===== config.mk =====
export PLATFORM = asap7
export DESIGN_NAME = sw_array_feeder
export DESIGN_NICKNAME = d
export VERILOG_FILES = /design/src/rtl/sw_array_feeder.sv
export SDC_FILE = /design/constraint.sdc
export NUM_CORES = 1
export LEC_CHECK = 0
export ABC_CLOCK_PERIOD_IN_PS = 650
export BUFFER_PORTS_ARGS = -buffer_cell BUFx2_ASAP7_75t_R
export CAP_MARGIN = 30
export CORE_MARGIN = 1.2
export CORE_UTILIZATION = 59
export CORNER = BC
export CTS_CLUSTER_DIAMETER = 40
export DETAILED_ROUTE_END_ITERATION = 10
export PLACE_DENSITY = 0.86
export SLEW_MARGIN = 0
export SYNTH_ARGS = -nofsm -noshare
export SYNTH_HDL_FRONTEND = slang
export SYNTH_SLANG_ARGS = --single-unit

===== constraint.sdc =====
# times in ps, capacitances in fF
create_clock -name clk -period 650 [get_ports clk]
set_input_delay 195 -clock clk [delete_from_list [all_inputs] [get_ports clk]]
set_output_delay 195 -clock clk [all_outputs]
set_load 0.5 [all_outputs]

===== src/rtl/sw_array_feeder.sv =====
// sw_array_feeder: loads query bases, streams reference bases, then drains the SW PE chain.
// Optional macro SW_FEED_UNDERRUN_CHECK_EN: a reference underrun sets err and forces the drain.
module sw_array_feeder #(
  parameter int NUM_PE = 16,
  parameter int CNT_W  = 16
) (
  input  logic             clk,
  input  logic             rst,
  input  logic             start,
  input  logic             q_valid,
  input  logic [1:0]       q_data,
  output logic             q_ready,
  input  logic             r_valid,
  input  logic [1:0]       r_data,
  input  logic             r_last,
  output logic             r_ready,
  output logic [1:0]       S_out,
  output logic             store_S_out,
  output logic [1:0]       T_out,
  output logic             init_out,
  output logic             busy,
  output logic             done,
  output logic [CNT_W-1:0] ref_count,
  output logic             err
);

  localparam int QW = $clog2(NUM_PE + 1);
  localparam logic [QW-1:0] LAST = QW'(NUM_PE - 1);

  typedef enum logic [1:0] {
    IDLE,
    LOADQ,
    REF,
    DRAIN
  } state_t;

  state_t state;
  state_t state_nx;

  logic [QW-1:0] q_cnt;
  logic [QW-1:0] d_cnt;

  logic go;
  logic q_acc;
  logic r_acc;
  logic q_end;
  logic r_end;
  logic d_end;

  assign q_ready = (state == LOADQ);
  assign r_ready = (state == REF);
  assign busy    = (state != IDLE);

  assign go    = (state == IDLE) & start;
  assign q_acc = q_valid & q_ready;
  assign r_acc = r_valid & r_ready;
  assign q_end = q_acc & (q_cnt == LAST);
  assign r_end = r_acc & r_last;
  assign d_end = (state == DRAIN) & (d_cnt == LAST);

`ifdef SW_FEED_UNDERRUN_CHECK_EN
  logic under;
  logic err_q;

  assign under = r_ready & ~r_valid;
  assign err   = err_q;

  // Sticky underrun flag, cleared when a new alignment starts.
  always_ff @(posedge clk) begin
    if (rst) begin
      err_q <= 1'b0;
    end else if (go) begin
      err_q <= 1'b0;
    end else if (under) begin
      err_q <= 1'b1;
    end
  end
`else
  assign err = 1'b0;
`endif

  // State register.
  always_ff @(posedge clk) begin
    if (rst) begin
      state <= IDLE;
    end else begin
      state <= state_nx;
    end
  end

  // Next-state logic.
  always_comb begin
    state_nx = state;
    unique case (state)
      IDLE: begin
        if (start) state_nx = LOADQ;
      end
      LOADQ: begin
        if (q_end) state_nx = REF;
      end
      REF: begin
        if (r_end) state_nx = DRAIN;
`ifdef SW_FEED_UNDERRUN_CHECK_EN
        if (under) state_nx = DRAIN;
`endif
      end
      DRAIN: begin
        if (d_end) state_nx = IDLE;
      end
      default: state_nx = IDLE;
    endcase
  end

  // Query/reference counters; the drain counter idles at zero outside DRAIN.
  always_ff @(posedge clk) begin
    if (rst) begin
      q_cnt     <= '0;
      d_cnt     <= '0;
      ref_count <= '0;
    end else begin
      if (go) begin
        q_cnt     <= '0;
        ref_count <= '0;
      end else begin
        if (q_acc) begin
          q_cnt <= q_cnt + QW'(1);
        end
        if (r_acc && (ref_count != '1)) begin
          ref_count <= ref_count + CNT_W'(1);
        end
      end
      if (state == DRAIN) begin
        d_cnt <= d_cnt + QW'(1);
      end else begin
        d_cnt <= '0;
      end
    end
  end

  // Registered PE-side outputs; S_out holds through bubbles and clears on return to IDLE.
  always_ff @(posedge clk) begin
    if (rst) begin
      S_out       <= '0;
      store_S_out <= 1'b0;
      T_out       <= '0;
      init_out    <= 1'b0;
      done        <= 1'b0;
    end else begin
      store_S_out <= q_acc;
      init_out    <= r_acc;
      T_out       <= r_acc ? r_data : 2'b00;
      done        <= d_end;
      if (q_acc) begin
        S_out <= q_data;
      end else if (state_nx == IDLE) begin
        S_out <= '0;
      end
    end
  end

endmodule


===== asap7_excerpts/config.mk =====
# Some lines of asap7/config.mk
# The design's config.mk overrides what is set with ?=.
export DONT_USE_CELLS          = *x1p*_ASAP7* *xp*_ASAP7*
export DONT_USE_CELLS          += SDF* ICG*
export IO_PLACER_H             ?= M4
export IO_PLACER_V             ?= M5
export PLACE_DENSITY ?= 0.60
export MIN_ROUTING_LAYER       ?= M2
export MIN_CLK_ROUTING_LAYER   ?= M4
export MAX_ROUTING_LAYER       ?= M7

===== asap7_excerpts/tech.lef =====
# Some lines of asap7/lef/asap7_tech_1x_201209.lef
LAYER M1
  TYPE ROUTING ;
  DIRECTION VERTICAL ;
  PITCH 0.036 ;
  WIDTH 0.018 ;
END M1
LAYER M2
  TYPE ROUTING ;
  DIRECTION HORIZONTAL ;
  WIDTH 0.018 ;
  PITCH 0.045 0.036 ;
END M2
LAYER M3
  TYPE ROUTING ;
  DIRECTION VERTICAL ;
  PITCH 0.036 ;
  WIDTH 0.018 ;
END M3
LAYER M4
  TYPE ROUTING ;
  DIRECTION HORIZONTAL ;
  PITCH 0.048 ;
  WIDTH 0.024 ;
END M4
LAYER M5
  TYPE ROUTING ;
  DIRECTION VERTICAL ;
  PITCH 0.048 ;
  WIDTH 0.024 ;
END M5
LAYER M6
  TYPE ROUTING ;
  DIRECTION HORIZONTAL ;
  PITCH 0.064 ;
  WIDTH 0.032 ;
END M6
LAYER M7
  TYPE ROUTING ;
  DIRECTION VERTICAL ;
  PITCH 0.064 ;
  WIDTH 0.032 ;
  TYPE ROUTING ;
  DIRECTION VERTICAL ;
END M7
# Some lines of asap7/lef/asap7sc7p5t_28_R_1x_220121a.lef
SITE asap7sc7p5t
  CLASS CORE ;
  SIZE 0.054 BY 0.270 ;
END asap7sc7p5t

===== asap7_excerpts/setRC.tcl =====
# Some lines of asap7/setRC.tcl
# kohm/um and fF/um, for estimates until the routed wires are extracted.
set_layer_rc -layer M2 -resistance 4.62311E-02 -capacitance 1.84542E-01
set_layer_rc -layer M3 -resistance 3.63251E-02 -capacitance 1.53955E-01
set_layer_rc -layer M4 -resistance 2.03083E-02 -capacitance 1.89434E-01
set_layer_rc -layer M5 -resistance 1.93005E-02 -capacitance 1.71593E-01
set_layer_rc -layer M6 -resistance 1.18619E-02 -capacitance 1.76146E-01
set_layer_rc -layer M7 -resistance 1.25311E-02 -capacitance 1.47030E-01
set_wire_rc -signal -resistance 3.23151E-02 -capacitance 1.73323E-01
set_wire_rc -clock -resistance 5.13971E-02 -capacitance 1.44549E-01

===== asap7_excerpts/cells.lib =====
/* Parts of the Liberty data used for synthesis and timing (excerpt, values as in the source).
   Cells: for some kinds of gate, the type with the most instances after synthesis. Some cells of
   the worst setup path after layout are included. Delay tables are given for some arcs of that
   path. The other tables are samples, cut to their first index points. Units and nominal
   conditions, the same in each file, are given once. Other cells, attributes and tables are
   omitted. */
/* asap7/lib/NLDM/asap7sc7p5t_INVBUF_RVT_FF_nldm_220122.lib.gz */
library (asap7sc7p5t_INVBUF_RVT_FF_nldm_211120) {
  delay_model : table_lookup;
  capacitive_load_unit (1,ff);
  leakage_power_unit : "1pW";
  time_unit : "1ps";
  voltage_unit : "1V";
  nom_temperature : 0;
  nom_voltage : 0.77;
  operating_conditions (PVT_0P77V_0C) {
    process : 1;
    temperature : 0;
    voltage : 0.77;
  }
  lu_table_template (delay_template_7x7_x1) {
    variable_1 : input_net_transition;
    variable_2 : total_output_net_capacitance;
  }
  power_lut_template (power_template_7x7_x1) {
    variable_1 : input_transition_time;
    variable_2 : total_output_net_capacitance;
  }
  cell (BUFx2_ASAP7_75t_R) {
    area : 0.0729;
    pin (Y) {
      direction : output;
      function : "A";
      timing () {
        related_pin : "A";
        timing_sense : positive_unate;
        timing_type : combinational;
        cell_rise (delay_template_7x7_x1) {
          index_1 ("5, 10, 20, 40, 80, 160, 320");
          index_2 ("1.44, 2.88, 5.76, 11.52, 23.04, 46.08, 92.16");
          values ( \
            "12.833, 15.1458, 19.2469, 27.0069, 42.2618, 72.6543, 133.354", \
            "14.375, 16.6819, 20.7855, 28.5441, 43.7948, 74.1835, 134.892", \
            "17.1077, 19.4002, 23.4934, 31.2509, 46.5124, 76.8973, 137.61", \
            "20.8177, 23.184, 27.2907, 35.1222, 50.3904, 80.7705, 141.482", \
            "25.6039, 28.1015, 32.3042, 40.0777, 55.4388, 85.8452, 146.558", \
            "31.6728, 34.398, 38.8072, 46.5747, 61.8341, 92.0182, 152.527", \
            "38.4882, 41.6179, 46.4592, 54.3858, 69.8277, 100.137, 160.306" \
          );
        }
      }
    }
    pin (A) {
      direction : input;
      capacitance : 0.577042;
      rise_capacitance : 0.577042;
      fall_capacitance : 0.576706;
    }
  }
  cell (INVx1_ASAP7_75t_R) {
    area : 0.04374;
    leakage_power () {
      value : 32.6162;
    }
    pin (Y) {
      direction : output;
      function : "!A";
      internal_power () {
        related_pin : "A";
        rise_power (power_template_7x7_x1) {
          index_1 ("5, 10");
          index_2 ("0.72, 1.44, 2.88");
          values ( \
            "0.156114, 0.160783, 0.164614", \
            "0.150311, 0.153121, 0.155965" \
          );
        }
      }
    }
    pin (A) {
      direction : input;
      capacitance : 0.683716;
      rise_capacitance : 0.683678;
      fall_capacitance : 0.683716;
    }
  }
}
/* asap7/lib/NLDM/asap7sc7p5t_SIMPLE_RVT_FF_nldm_211120.lib.gz */
library (asap7sc7p5t_SIMPLE_RVT_FF_nldm_250407) {
  cell (AND3x1_ASAP7_75t_R) {
    area : 0.08748;
    cell_leakage_power : 64.4823;
    leakage_power () {
      value : 64.4823;
    }
    pin (Y) {
      direction : output;
      function : "(A * B * C)";
    }
    pin (A) {
      direction : input;
      capacitance : 0.653322;
      rise_capacitance : 0.652422;
      fall_capacitance : 0.653322;
    }
    pin (B) {
      direction : input;
      capacitance : 0.612447;
      rise_capacitance : 0.612447;
      fall_capacitance : 0.601276;
    }
    pin (C) {
      direction : input;
      capacitance : 0.645417;
      rise_capacitance : 0.645417;
      fall_capacitance : 0.633478;
    }
  }
}
/* asap7/lib/NLDM/asap7sc7p5t_SEQ_RVT_FF_nldm_220123.lib */
library (asap7sc7p5t_SEQ_RVT_FF_nldm_220123) {
  lu_table_template (delay_template_7x7) {
    variable_1 : input_net_transition;
    variable_2 : total_output_net_capacitance;
  }
  power_lut_template (passive_power_template_7x1) {
    variable_1 : input_transition_time;
  }
  cell (DFFHQNx1_ASAP7_75t_R) {
    area : 0.2916;
    leakage_power () {
      value : 150.698;
    }
    pin (QN) {
      direction : output;
      function : "IQN";
      timing () {
        related_pin : "CLK";
        timing_sense : non_unate;
        timing_type : rising_edge;
        cell_fall (delay_template_7x7) {
          index_1 ("5, 10, 20, 40, 80, 160, 320");
          index_2 ("0.72, 1.44, 2.88, 5.76, 11.52, 23.04, 46.08");
          values ( \
            "32.221, 35.789, 41.5655, 50.4255, 65.2031, 92.4605, 145.878", \
            "33.746, 37.3171, 43.095, 51.954, 66.7169, 93.9906, 147.409", \
            "36.461, 40.0331, 45.8049, 54.6668, 69.46, 96.7046, 150.123", \
            "40.3932, 43.9543, 49.7248, 58.5865, 73.3693, 100.627, 154.045", \
            "45.564, 49.1282, 54.8955, 63.7651, 78.5317, 105.809, 159.231", \
            "52.3004, 55.8437, 61.6145, 70.4879, 85.2735, 112.537, 165.966", \
            "60.604, 64.1543, 69.9242, 78.7897, 93.5819, 120.861, 174.31" \
          );
        }
      }
    }
    pin (CLK) {
      direction : input;
      capacitance : 0.52201;
      rise_capacitance : 0.517449;
      fall_capacitance : 0.52201;
      internal_power () {
        when : "(!D * !QN)";
        fall_power (passive_power_template_7x1) {
          index_1 ("5, 10, 20");
          values ( \
            "0.729938, 0.724046, 0.718802" \
          );
        }
      }
    }
    pin (D) {
      direction : input;
      capacitance : 0.62135;
      rise_capacitance : 0.62135;
      fall_capacitance : 0.619256;
    }
    ff (IQN,IQNN) {
      clocked_on : "CLK";
      next_state : "!D";
    }
  }
}

**The excerpt's cells in the synthesized netlist**

Instances and area:

| cell | count | area (um2) |
|---|---|---|
| DFFHQNx1 | 35 | 10.206 |
| INVx1 | 31 | 1.356 |
| AND3x1 | 15 | 1.312 |
| BUFx2 | 5 | 0.364 |
| other types (21) | 97 | 9.987 |
| total | 183 | 23.226 |

**Worst setup path after layout, arc by arc**

Loads are pin plus wire capacitance. Wire resistance can move a delay away from a plain table lookup.

- Path kind: reg2out
- Clock arrival at the launching flip-flop: 38.9 ps

Arcs:

| cell | timing arc | edges | wire delay to the input (ps) | input slew (ps) | load capacitance (fF) | arc delay (ps) | output arrival (ps) |
|---|---|---|---|---|---|---|---|
| DFFHQNx1 | CLK -> QN | rise -> fall | 0.0 | 27.6 | 8.43 | 62.7 | 101.5 |
| INVx1 | A -> Y | fall -> rise | 0.4 | 53.2 | 2.01 | 19.7 | 121.7 |
| AND2x2 | B -> Y | rise -> rise | 0.2 | 24.7 | 1.39 | 19.4 | 141.2 |
| BUFx2 | A -> Y | rise -> rise | 0.1 | 9.0 | 0.82 | 13.1 | 154.4 |

- Arrival time: 154.5 ps
- Required time: 455.0 ps
- Setup slack: 300.5 ps

==> impl_metrics.env <==
export IMPL_status="finished clean"
export IMPL_clkTransAtPathRegs_ps=28
export IMPL_numCtsBuffers=5
export IMPL_netlist_area_sq_um=23.2
export IMPL_synth_seq_cells=35
export IMPL_clock_sinks=35
export IMPL_pin_count=37
export IMPL_crit_fanout=10
export IMPL_hp_class="reg2reg"
export IMPL_totalWireLength_um=390
export IMPL_total_leakage_power_nw=16.5
export IMPL_dieArea_sq_um=75.2
export IMPL_maxSlewHeadroom_pct=68.7
export IMPL_drive_gt1_share_pct=35.8
export IMPL_synthFlopType="DFFHQNx1"
export IMPL_setup_viol=0
export IMPL_cp_required_ps=455
export IMPL_period_needed_ps=350
export IMPL_grt_overflow=0
export IMPL_post_route_period_util_pct=53.8
export IMPL_track_usage_pct=6.61
export IMPL_synth_cell_types=25
export IMPL_finalClockSkew_ps=3.89
export IMPL_finalSetupTns_ps=0
export IMPL_via_per_inst=6.06
export IMPL_postCtsHoldBufs=0
export IMPL_hold_viol_final=0
export IMPL_rsz0062_at_grt="no"
export IMPL_synth_area_per_cell_sq_um=0.127
export IMPL_crit_path_end_kind="output pin"
export IMPL_nets=227
export IMPL_ys_seq_area_share_pct=43.9
export IMPL_clk_latency_ps=39
export IMPL_ctsResizeCount=0
export IMPL_cp_num_buf_inv=2
export IMPL_cpMaxStageDelayCell="DFFHQNx1"
export IMPL_clock_path_buffers=2
export IMPL_power_density_mw_per_mm2=5590
export IMPL_vias=1587
export IMPL_insertedDiodeCount=0
export IMPL_drc=0
export IMPL_dp_hpwl_um=306
export IMPL_port_buffers=35
export IMPL_dr_pass1_iters=2
export IMPL_crit_arrival_ps=155
export IMPL_tightest_slew_ps=100
export IMPL_cts_root_buf="BUFx2"
export IMPL_core_sq_um=36.9
export IMPL_cp_start_kind="flop"
export IMPL_h_tree_depth=2
export IMPL_cts_tree="done"
export IMPL_syn_nets=193
export IMPL_use_m3_pct=13.3
export IMPL_initialDrtViolationCount=15
export IMPL_grt_first_pass_wirelength_um=665
export IMPL_first_global_vias=1569
export IMPL_gp_congestion=0.495
export IMPL_grt_max_degree=21
export IMPL_crit_family="flip-flops"
export IMPL_worstPathCellList="INVx1, AND2x2, BUFx2"
export IMPL_area_delta_synth_final_pct=17.3
export IMPL_cts_setup_buffers=0
export IMPL_use_m4_pct=2.74
export IMPL_crit_type="reg2out"
export IMPL_die_width_um=8.67
export IMPL_synthCells=183
export IMPL_fmax_ghz=2.86
export IMPL_cp_slowest_stage_delay_ps=63
export IMPL_async_flop_share_pct=0
export IMPL_start_util_pct=63.0
export IMPL_num_rows=22
export IMPL_cap_violations=0
export IMPL_routedWlPerCell_um=1.49
export IMPL_use_m2_pct=13.3
export IMPL_top_usage_layer="M3"
export IMPL_vdd_drop_max_mv=1.68
export IMPL_whs_ps=40.4
export IMPL_yosysWarnings=1
export IMPL_drv_slew=0
export IMPL_die_h_um=8.67
export IMPL_ant_nets=0
through the flow:
| stage | total power, W | setup slack [ps] | utilization (%) | cells | cell area (sq um) |
|---|---|---|---|---|---|
| 2_1_floorplan | 0.0000906 | 331 | - | 183 | 23.2 |
| 3_3_place_gp | 0.0000927 | 313 | 71.3 | 254 | 26.3 |
| 3_5_place_dp | 0.0000929 | 309 | 71.3 | 254 | 26.3 |
| 4_1_cts | 0.000153 | 300 | 73.8 | 262 | 27.2 |
| 5_1_grt | 0.000155 | 293 | 73.8 | 262 | 27.2 |
| 6_report | 0.000152 | 300 | 73.8 | 262 | 27.2 |
power breakdown:
| group | internal (W) | switching, W | total (W) | leakage, nW |
|---|---|---|---|---|
| logic | 0.00000353 | 0.00000391 | 0.00000745 | 9.97 |
| clock network | 0.0000325 | 0.0000302 | 0.0000627 | 0.772 |
| registers | 0.0000813 | 0.000000799 | 0.0000821 | 5.77 |
| total | 0.000117 | 0.0000349 | 0.000152 | 16.5 |
registers in the layout (all words and copies together) (netlist names):
| register | flops |
|---|---|
| store_S_out | 1 |
| ref_count | 16 |
| d_cnt | 5 |
| done | 1 |
| T_out | 2 |
| state | 2 |
| q_cnt | 5 |
| init_out | 1 |
| S_out | 2 |
cells by family (layout without fill, tap and decap cells):
logic type,after synthesis,after routing,synth area share (%)
xor gates and xnor gates,4,4,2.82
DFF,35,35,43.9
AOI/OAI and AO/OA,35,35,17.3
other,1,1,0.188
buffers and inverters,39,74,9.17
and+or+nand+nor,69,69,26.6
area by class of cell:
cell class	count	area (sq um)
inverters	31	1.36
flip-flops and latches	35	10.2
clock buffers	6	0.802
clock inverters	2	0.146
multi-input cells	108	10.8
well taps	44	1.28
tie cells	1	0.0437
fillers	197	9.65
repair buffers	35	2.55
Yosys cell counts, types with 3 or more instances:
master	n	share of area [%]
BUFx2	5	1.6
OA211x2	9	4.5
NOR2x1	7	2.6
OR4x1	4	1.8
OAI21x1	11	5.5
DFFHQNx1	35	44
AO21x1	3	1.1
AND2x2	10	3.8
OR2x2	8	3.0
AOI21x1	5	2.5
OR3x1	13	4.9
INVx1	31	5.8
OA21x2	4	1.8
AND3x1	15	5.6
NAND2x1	9	3.4
layout by cell type, fill, tap and decap left out, drive strengths merged, types with 2 or more instances in the layout:
cell	n
DFFHQN	35
AO22	2
OR5	2
XOR2	2
AND3	16
XNOR2	2
NOR2	7
OAI21	11
OR2	8
AND2	10
BUF	41
OR4	4
OR3	13
OA21	4
INV	33
NAND2	9
OA211	9
AO21	3
AOI21	5
layer usage:
layer / wire length [um] / part of all wire, %
M7: 0 / 0
M6: 0 / 0
M5: 23 / 5.9
M4: 27 / 6.9
M3: 193 / 49
M2: 146 / 37
worst paths after layout:
| path | start | endpoint | slack (ps) | depth (start not counted) |
|---|---|---|---|---|
| min | ref_count[15]$_SDFFE_PP0P_ | ref_count[15]$_SDFFE_PP0P_ | 40 | 1 |
| min reg2reg | ref_count[15]$_SDFFE_PP0P_ | ref_count[15]$_SDFFE_PP0P_ | 40 | 1 |
| max | state[0]$_SDFF_PP0_ | q_ready | 300 | 3 |
| max reg2reg | ref_count[0]$_SDFFE_PP0P_ | ref_count[8]$_SDFFE_PP0P_ | 408 | 5 |
Power figures use the tool's default switching activity.
